==> config.mk <==
export PLATFORM = asap7
export DESIGN_NAME = list_walker
export DESIGN_NICKNAME = d
export VERILOG_FILES = /design/src/rtl/list_walker_pkg.sv /design/src/rtl/walker_timeout.sv /design/src/rtl/list_walker.sv
export SDC_FILE = /design/constraint.sdc
export NUM_CORES = 1
export LEC_CHECK = 0
export BUFFER_PORTS_ARGS = -buffer_cell BUFx3_ASAP7_75t_R
export CAP_MARGIN = 20
export CORE_ASPECT_RATIO = 0.75
export CORE_MARGIN = 1.2
export CORE_UTILIZATION = 55
export CORNER = BC
export DETAILED_ROUTE_END_ITERATION = 7
export PLACE_DENSITY_LB_ADDON = 0.08
export SLEW_MARGIN = 20
export SYNTH_ARGS = -nofsm -noshare
export SYNTH_HDL_FRONTEND = slang
export SYNTH_SLANG_ARGS = --single-unit
==> constraint.sdc <==
# times in ps, capacitances in fF
create_clock -name clk -period 310 [get_ports clk]
set_input_delay 46.5 -clock clk [delete_from_list [all_inputs] [get_ports clk]]
set_output_delay 46.5 -clock clk [all_outputs]
set_load 2 [all_outputs]
==> src/rtl/list_walker_pkg.sv <==
// list_walker_pkg: shared state encodings, default widths and small helpers
// for the list walker and its wait counter.
package list_walker_pkg;

  // Word width of the memory unit; pointers and elements share it.
  localparam int unsigned MEMORY_DATA_WIDTH = 24;

  localparam int unsigned LW_DATA_WIDTH     = MEMORY_DATA_WIDTH;
  localparam int unsigned LW_COUNT_WIDTH    = 8;
  localparam int unsigned LW_MAX_STEPS      = 255;
  localparam int unsigned LW_TIMEOUT_CYCLES = 64;
  localparam int unsigned LW_NIL            = 0;

  // Walker FSM encodings.
  localparam int unsigned LW_STATE_W = 3;
  localparam logic [2:0] LW_IDLE     = 3'd0;
  localparam logic [2:0] LW_REQ_CAR  = 3'd1;
  localparam logic [2:0] LW_WAIT_CAR = 3'd2;
  localparam logic [2:0] LW_EMIT     = 3'd3;
  localparam logic [2:0] LW_REQ_CDR  = 3'd4;
  localparam logic [2:0] LW_WAIT_CDR = 3'd5;
  localparam logic [2:0] LW_DONE     = 3'd6;

  // One-hot-ish memory request strobes; car and cdr are never both set.
  typedef struct packed {
    logic car;
    logic cdr;
  } lw_mem_req_t;

  // True in the two states that wait on a memory response.
  function automatic logic lw_is_wait(input logic [2:0] s);
    return (s == LW_WAIT_CAR) || (s == LW_WAIT_CDR);
  endfunction

  // True in the two single-cycle request states.
  function automatic logic lw_is_req(input logic [2:0] s);
    return (s == LW_REQ_CAR) || (s == LW_REQ_CDR);
  endfunction

endpackage

==> src/rtl/walker_timeout.sv <==
// walker_timeout: loadable down-counter bounding a single memory wait.
// load_i restarts the count; expired_o rises once en_i has been high for
// TIMEOUT_CYCLES consecutive cycles since the load.
module walker_timeout
  import list_walker_pkg::*;
#(
  parameter int unsigned TIMEOUT_CYCLES = LW_TIMEOUT_CYCLES
) (
  input  logic clk,
  input  logic rst,
  input  logic load_i,
  input  logic en_i,
  output logic expired_o
);

  // The flag is judged in the last waiting cycle, so count to TIMEOUT_CYCLES-1.
  localparam int unsigned LOAD_VAL = (TIMEOUT_CYCLES > 1) ? TIMEOUT_CYCLES - 1 : 0;
  localparam int unsigned CNT_W    = (LOAD_VAL > 0) ? $clog2(LOAD_VAL + 1) : 1;

  logic [CNT_W-1:0] cnt_q, cnt_d;
  logic             expired_q, expired_d;

  // Next count: reload on entry to a wait, otherwise decrement toward zero.
  always_comb begin
    cnt_d     = cnt_q;
    expired_d = expired_q;
    if (load_i) begin
      cnt_d     = CNT_W'(LOAD_VAL);
      expired_d = (LOAD_VAL == 0);
    end else if (en_i && (cnt_q != '0)) begin
      cnt_d     = cnt_q - CNT_W'(1);
      expired_d = (cnt_q == CNT_W'(1));
    end
  end

  // Counter and flag registers.
  always_ff @(posedge clk or posedge rst) begin
    if (rst) begin
      cnt_q     <= '0;
      expired_q <= 1'b0;
    end else begin
      cnt_q     <= cnt_d;
      expired_q <= expired_d;
    end
  end

  assign expired_o = expired_q;

endmodule

==> src/rtl/list_walker.sv <==
// list_walker: walks a cons-cell list from head_ptr through the memory car/cdr
// handshake, streaming each car over elem_valid/elem_ready and reporting the
// element count with an overflow flag when MAX_STEPS is reached.
// Optional: define LIST_WALKER_TIMEOUT_EN to bound each memory wait by
// TIMEOUT_CYCLES (walker_timeout); otherwise waits are unbounded, timeout=0.
module list_walker
  import list_walker_pkg::*;
#(
  parameter int unsigned DATA_WIDTH     = LW_DATA_WIDTH,
  parameter int unsigned NIL_VALUE      = LW_NIL,
  parameter int unsigned MAX_STEPS      = LW_MAX_STEPS,
  parameter int unsigned COUNT_WIDTH    = LW_COUNT_WIDTH,
  parameter int unsigned TIMEOUT_CYCLES = LW_TIMEOUT_CYCLES
) (
  input  logic                   clk,
  input  logic                   rst,
  input  logic                   start,
  input  logic [DATA_WIDTH-1:0]  head_ptr,
  output logic                   busy,
  output logic                   done,
  output logic                   overflow,
  output logic                   timeout,
  output logic [COUNT_WIDTH-1:0] count,
  output logic                   elem_valid,
  input  logic                   elem_ready,
  output logic [DATA_WIDTH-1:0]  elem_data,
  output logic                   mem_car,
  output logic                   mem_cdr,
  output logic                   mem_cons,
  output logic [DATA_WIDTH-1:0]  mem_data_in,
  input  logic [DATA_WIDTH-1:0]  mem_data_out,
  input  logic                   mem_ready
);

  localparam logic [DATA_WIDTH-1:0]  NIL     = DATA_WIDTH'(NIL_VALUE);
  localparam logic [COUNT_WIDTH-1:0] MAX_CNT = COUNT_WIDTH'(MAX_STEPS);

  logic [LW_STATE_W-1:0]  state_q, state_d;
  logic [DATA_WIDTH-1:0]  ptr_q, ptr_d;
  logic [DATA_WIDTH-1:0]  elem_q, elem_d;
  logic [DATA_WIDTH-1:0]  addr_q, addr_d;
  logic [COUNT_WIDTH-1:0] count_q, count_d;
  logic                   overflow_q, overflow_d;
  logic                   timeout_q, timeout_d;
  logic                   busy_q, busy_d;
  logic                   done_q, done_d;
  logic                   valid_q, valid_d;
  lw_mem_req_t            req_q, req_d;
  logic                   wait_expired_c;

`ifdef LIST_WALKER_TIMEOUT_EN
  logic tmo_load_c;
  logic tmo_en_c;
  logic tmo_expired;

  // Every wait is entered from a request state, so reload there.
  assign tmo_load_c = lw_is_req(state_q);
  assign tmo_en_c   = lw_is_wait(state_q) && !mem_ready;

  walker_timeout #(
    .TIMEOUT_CYCLES(TIMEOUT_CYCLES)
  ) u_timeout (
    .clk       (clk),
    .rst       (rst),
    .load_i    (tmo_load_c),
    .en_i      (tmo_en_c),
    .expired_o (tmo_expired)
  );

  assign wait_expired_c = tmo_expired;
`else
  // Waits are unbounded; TIMEOUT_CYCLES only matters with the wait counter built in.
  localparam bit TIMEOUT_BUILT = 1'b0;
  assign wait_expired_c = TIMEOUT_BUILT && (TIMEOUT_CYCLES != 0);
`endif

  // Next-state and walk bookkeeping.
  always_comb begin
    state_d    = state_q;
    ptr_d      = ptr_q;
    elem_d     = elem_q;
    count_d    = count_q;
    overflow_d = overflow_q;
    timeout_d  = timeout_q;

    case (state_q)
      LW_IDLE: begin
        if (start) begin
          count_d    = '0;
          overflow_d = 1'b0;
          timeout_d  = 1'b0;
          ptr_d      = head_ptr;
          state_d    = (head_ptr == NIL) ? LW_DONE : LW_REQ_CAR;
        end
      end
      LW_REQ_CAR: state_d = LW_WAIT_CAR;
      LW_WAIT_CAR: begin
        if (mem_ready) begin
          elem_d  = mem_data_out;
          state_d = LW_EMIT;
        end else if (wait_expired_c) begin
          timeout_d = 1'b1;
          state_d   = LW_DONE;
        end
      end
      LW_EMIT: begin
        if (elem_ready) begin
          count_d = count_q + COUNT_WIDTH'(1);
          state_d = LW_REQ_CDR;
        end
      end
      LW_REQ_CDR: state_d = LW_WAIT_CDR;
      LW_WAIT_CDR: begin
        if (mem_ready) begin
          ptr_d = mem_data_out;
          if (mem_data_out == NIL) begin
            state_d = LW_DONE;
          end else if (count_q == MAX_CNT) begin
            overflow_d = 1'b1;
            state_d    = LW_DONE;
          end else begin
            state_d = LW_REQ_CAR;
          end
        end else if (wait_expired_c) begin
          timeout_d = 1'b1;
          state_d   = LW_DONE;
        end
      end
      LW_DONE: state_d = LW_IDLE;
      default: state_d = LW_IDLE;
    endcase
  end

  // Output decode from the upcoming state so every output is a register.
  always_comb begin
    busy_d    = (state_d != LW_IDLE);
    done_d    = (state_d == LW_DONE);
    valid_d   = (state_d == LW_EMIT);
    req_d.car = (state_d == LW_REQ_CAR);
    req_d.cdr = (state_d == LW_REQ_CDR);
    addr_d    = lw_is_req(state_d) ? ptr_d : '0;
  end

  // State, datapath and output registers.
  always_ff @(posedge clk or posedge rst) begin
    if (rst) begin
      state_q    <= LW_IDLE;
      ptr_q      <= NIL;
      elem_q     <= '0;
      addr_q     <= '0;
      count_q    <= '0;
      overflow_q <= 1'b0;
      timeout_q  <= 1'b0;
      busy_q     <= 1'b0;
      done_q     <= 1'b0;
      valid_q    <= 1'b0;
      req_q      <= '0;
    end else begin
      state_q    <= state_d;
      ptr_q      <= ptr_d;
      elem_q     <= elem_d;
      addr_q     <= addr_d;
      count_q    <= count_d;
      overflow_q <= overflow_d;
      timeout_q  <= timeout_d;
      busy_q     <= busy_d;
      done_q     <= done_d;
      valid_q    <= valid_d;
      req_q      <= req_d;
    end
  end

  assign busy        = busy_q;
  assign done        = done_q;
  assign overflow    = overflow_q;
  assign timeout     = timeout_q;
  assign count       = count_q;
  assign elem_valid  = valid_q;
  assign elem_data   = elem_q;
  assign mem_car     = req_q.car;
  assign mem_cdr     = req_q.cdr;
  assign mem_cons    = 1'b0;
  assign mem_data_in = addr_q;

endmodule

==> results of run 1 <==
==> Yosys cell counts (all sizes together), types with 6 or more instances <==
master	number	area share, %
AND3	6	0.82
AND2	8	1.1
AO22	24	5.4
DFFASRHQN	89	53
OR4	9	1.4
OA21	52	8.3
OR3	6	0.82
INV	97	6.7
AO21	54	7.4
AO32	25	4.6
BUF	30	3.9
==> stage by stage <==
step | setup WS, ps | utilization, % | instance area, um^2 | instances | power, W
6_report | 42.2 | 72.5 | 79.9 | 699 | 0.00215
5_1_grt | 36.4 | 72.5 | 79.9 | 699 | 0.00222
4_1_cts | 43.7 | 72.5 | 79.9 | 699 | 0.00215
3_5_place_dp | 47.9 | 70.7 | 77.9 | 683 | 0.00189
3_3_place_gp | 50.5 | 70.5 | 77.7 | 682 | 0.00187
2_1_floorplan | 81.9 | - | 67.5 | 523 | 0.00164
==> area by class of cell <==
cell class	count	area share [%]
Clock buffer	12	1.75
Multi-Input combinational cell	216	28.8
Inverter	97	5.33
Clock inverter	4	0.748
Tie cell	91	4.98
Sequential cell	89	42.2
Timing Repair Buffer	124	13.7
Tap cell	66	2.41
==> registers in the layout, indices dropped and copies added, names as in the netlist <==
signal	flops
busy	1
count	8
done	1
elem_data	24
elem_valid	1
mem_car	1
mem_cdr	1
mem_data_in	24
overflow	1
ptr_q	24
state_q	3
==> power groups by stage <==
stage / sequential, W / combinational [W] / clock (W)
after floorplan: 0.000741 / 0.000897 / 0
after global routing: 0.000753 / 0.00118 / 0.000286
after detailed placement: 0.000759 / 0.00113 / 0
after global placement: 0.000757 / 0.00111 / 0
final: 0.000746 / 0.00113 / 0.000273
after CTS: 0.000746 / 0.00113 / 0.000274
==> logic make-up after synthesis <==
family,synth area share [%]
flops,53.0
xor+xnor,0.756
buf+inv,10.6
other cells,0.137
compound gates,28.7
simple gates,6.76
==> metal layers <==
layer / wire length (um) / vias to the layer above
M1: - / 1772
M2: 461 / 2601
M3: 670 / 469
M4: 238 / 81
M5: 82 / 0
M6: 0 / 0
M7: 0 / -
==> critical path, stage by stage (launching register included) <==
cell,delay (ps)
DFFASRHQNx1,66
AND4x1,54
INVx1,32
AO21x1,34
OR3x1,30
XNOR2x2,23
AND2x2,14
==> path summary, 6_finish.rpt <==
kind	endpoint	from	cells after the start	slack, ps
hold reg to reg	overflow	overflow	2	48
setup / recovery	count[5]	state_q[0]	6	42
max in group asynchronous	elem_data[3]	rst	3	208
hold / removal	elem_data[12]	mem_data_out[12]	2	12
min in group asynchronous	ptr_q[9]	rst	2	25
setup reg to reg	count[5]	state_q[0]	6	42
==> metrics.yaml, run 1 <==
outcome:
  outcome: "finished, final reports clean"
timing:
  skew_ps: 3.05
  clock.fmax_mhz: 3730
  rsz0062_at_grt: "no"
  worstMarginPinSlew_ps: 134
  fin_tns_setup_ps: 0
  finalMaxSlewViolations: 0
  period_share_pct: 86.4
  fin_crit_ps: 268
  slew_headroom_pct: 58.0
  finalSetupViolations: 0
  hold_viol_final: 0
  fin_hold_ws_ps: 11.6
drt:
  via_per_inst: 7.04
  finalWirelength_um: 1450
  drt.antenna.violating_nets: 0
  num_vias: 4923
  routedWlPerCell_um: 2.08
  first_pass_iters: 4
  drc: 0
  first_iter_violations: 221
pwr:
  p_clk_share_pct: 12.7
  pwr-share-comb_pct: 52.6
  p_leak_nw: 37.8
  ir_worst_vdd_mv: 7.47
  p_switching_w: 0.000793
  seqPwrFrac_pct: 34.7
  swShare_pct: 36.9
  p_per_area_nw_per_um2: 26900
  p_int_w: 0.00136
grt:
  grt-ovfl-total: 0
  gr-usage-m4_pct: 4.36
  grt_busiest_layer: "M2"
  grt_use_total_pct: 10.1
  grt_max_degree: 42
  m2_usage_pct: 23.3
  grt_pass1_vias: 4292
  m3_usage_pct: 18.9
  grt_pass1_wl_um: 2210
worst_setup_path:
  setup.worst_path.class: "flop to flop"
  crit_arrival_ps: 303
  critPathCaptureType: "flop"
  worstPathRequired_ps: 345
  critPathLaunchType: "flop"
  cp_max_fo: 11
floorplanning:
  die-width_um: 14.8
  core_area_um2: 110
  initial_core_util_pct: 57.7
  die_y_um: 11.7
  row_count: 33
  io_pins: 117
  die_area_um2: 174
logic_synthesis:
  syn_avg_cell_area_um2: 0.147
  yosysSeqAreaShare_pct: 53.0
  synth_cells: 434
  syn-cell-area_um2: 63.6
  async_reset_ff_share_pct: 100
  ys.flop_type: "DFFASRHQNx1"
  ys_types: 28
  yosysWarnings: 1
  ys_ff_latch: 89
finish:
  seqCellArea_um2: 33.7
  area_growth_pct: 25.6
  layout_common_cells: "BUFx3, INVx1, DFFASRHQNx1, TIEHIx1, AO21x1"
  antenna_cells: 0
  multi_input_area_um2: 23.1
  final_common_cell: "BUFx3"
  drive_gt1_share_pct: 36.5
  final_nets: 681
  fill_cells: 575
place:
  dp_hpwl_um: 1120
  gp_congestion: 0.571
  io_buffers: 114
clock_network:
  cts-htree-levels: 3
  cts_setup_buffers: 0
  clk_pin_slew_ps: 20
  cts_tree: "built"
  cts_buffers: 9
  cts_buffer_depth: 2
  cts_root_buf: "BUFx4"
  hold_buffers: 0
  ctsResizeCount: 0
  clk_latency_ps: 48
  cts.sinks: 89
worst_hold_path:
  hp-class: "primary input to flop"
job:
  cap_violations: 0
Note: power is estimated with default switching activity, not from simulation.
==> inputs of run 2 (changes only) <==
- CORE_ASPECT_RATIO: 0.75 -> unset
==> run 2 against run 1 <==
  * Worst setup slack improved by 2.6 ps
  * Sequential share of layout area fell by 0.092 points
  * Largest power group unchanged
  * Largest cell class unchanged
  * Worst hold slack worse by 2.4 ps
  * Highest routed layer unchanged
==> metrics.yaml, run 2 (same netlist as run 1, synthesis figures left out) <==
finish:
  drive_gt1_share_pct: 36.2
  layout_common_cells: "BUFx3, INVx1, DFFASRHQNx1, TIEHIx1, AO21x1"
  final_common_cell: "BUFx3"
  area_growth_pct: 25.9
  fill_cells: 625
  final_nets: 678
  antenna_cells: 0
clock_network:
  cts_setup_buffers: 0
  cts_root_buf: "BUFx4"
  cts-htree-levels: 3
  cts_buffer_depth: 2
  ctsResizeCount: 0
  clk_latency_ps: 48
  cts.sinks: 89
  clk_pin_slew_ps: 22
  hold_buffers: 0
  cts_buffers: 9
  cts_tree: "built"
worst_setup_path:
  worstReg2RegStart: "state_q[0]"
  startpoint: "state_q[0]"
  worstSetupPathDepth: 6
  critPathLaunchType: "flop"
  cp_cell_sequence: "AND4x1 > INVx1 > AO21x1 > OR3x1 > XNOR2x2 > AND2x2"
  crit_arrival_ps: 300
  cpMaxStageDelayCell: "DFFASRHQNx1"
  worstPathRequired_ps: 344
  rr_worst_depth: 6
  max_stage_delay_ps: 67
  setup.worst_path.class: "flop to flop"
  critPathCaptureType: "flop"
  critPathTopFamily: "simple AND/OR/NAND/NOR gates"
  cp_max_fo: 9
  crit_buf_inv: 1
timing:
  period_share_pct: 85.5
  fin_crit_ps: 265
  fin_hold_ws_ps: 9.19
  hold_viol_final: 0
  finalSetupViolations: 0
  rsz0062_at_grt: "no"
  clock.fmax_mhz: 3770
  finalMaxSlewViolations: 0
  fin_tns_setup_ps: 0
  skew_ps: 3.37
  worstMarginPinSlew_ps: 125
  slew_headroom_pct: 61.0
floorplanning:
  core_area_um2: 113
  die-width_um: 13.2
  initial_core_util_pct: 56.5
  die_area_um2: 173
  io_pins: 117
  die_y_um: 13.2
  row_count: 39
pwr:
  seqPwrFrac_pct: 35.1
  p_per_area_nw_per_um2: 26500
  p_clk_share_pct: 12.2
  p_switching_w: 0.000795
  p_int_w: 0.00133
  pwr-share-comb_pct: 52.8
  swShare_pct: 37.4
  p_leak_nw: 37.4
  ir_worst_vdd_mv: 11.6
grt:
  grt_pass1_wl_um: 2280
  grt_use_total_pct: 10.1
  grt-ovfl-total: 0
  grt_max_degree: 59
  grt_pass1_vias: 4559
drt:
  finalWirelength_um: 1420
  wl_m2_um: 497
  via_per_inst: 6.84
  drt.antenna.violating_nets: 0
  dr_wl_m3_um: 660
  first_pass_iters: 4
  first_iter_violations: 199
  routedWlPerCell_um: 2.01
  wl_m4_um: 175
  drc: 0
  num_vias: 4841
place:
  dp_hpwl_um: 1110
  io_buffers: 114
  gp_congestion: 0.636
outcome:
  outcome: "finished, final reports clean"
job:
  cap_violations: 0
worst_hold_path:
  hp-class: "primary input to asynchronous set/reset pin"
## run 2: final timing paths
check | endpoint | slack, ps
max | count[5] | 45
min | busy | 9
max reg2reg | count[5] | 45
min reg2reg | overflow | 49
max in group asynchronous | elem_data[7] | 213
min in group clk | elem_data[2] | 11
## run 2: cell type report
| class | count | area, um^2 | area share (%) |
|---|---|---|---|
| tie cells | 91 | 3.98 | 4.97 |
| well taps | 78 | 2.27 | 2.84 |
| inverters | 97 | 4.26 | 5.32 |
| clock buffers | 10 | 1.09 | 1.37 |
| clock inverters | 6 | 0.991 | 1.24 |
| flip-flops and latches | 89 | 33.7 | 42.1 |
| repair buffers | 121 | 10.7 | 13.4 |
| multi-input cells | 216 | 23.1 | 28.8 |
## run 2: through the flow
stage	instance area, um^2	instances	utilization (%)	worst slack (ps)	power (W)
after floorplan	67.5	523	-	81.9	0.00164
after global placement	77.9	691	69.2	50.9	0.00187
after detailed placement	78.0	692	69.3	48.9	0.00188
after CTS	80.1	708	71.1	48.8	0.00213
after global routing	80.1	708	71.1	40.7	0.00220
final	80.1	708	71.1	44.8	0.00212
## run 2: layer usage
metal / part of all wire (%) / vias to the layer above / track usage (%)
M7: 0 / - / 0
M6: 0 / 0 / 0
M5: 6.4 / 0 / 4.33
M4: 12 / 90 / 2.72
M3: 46 / 413 / 18.7
M2: 35 / 2572 / 24.0
M1: - / 1766 / -
## run 2: worst register-to-register path: cells and delay by family, from the launching register on
family	cells	stage delay, ps
XOR/XNOR	1	23
AND/OR/NAND/NOR	3	95
flip-flops	1	67
AO/OA/AOI/OAI	1	35
buffers and inverters	1	32
## run 2: power by group through the flow
stage	clock network (W)	registers [W]	logic [W]
2_1_floorplan	0	0.000741	0.000897
4_1_cts	0.000260	0.000746	0.00113
6_report	0.000258	0.000745	0.00112
3_3_place_gp	0	0.000757	0.00111
5_1_grt	0.000273	0.000753	0.00118
3_5_place_dp	0	0.000759	0.00113
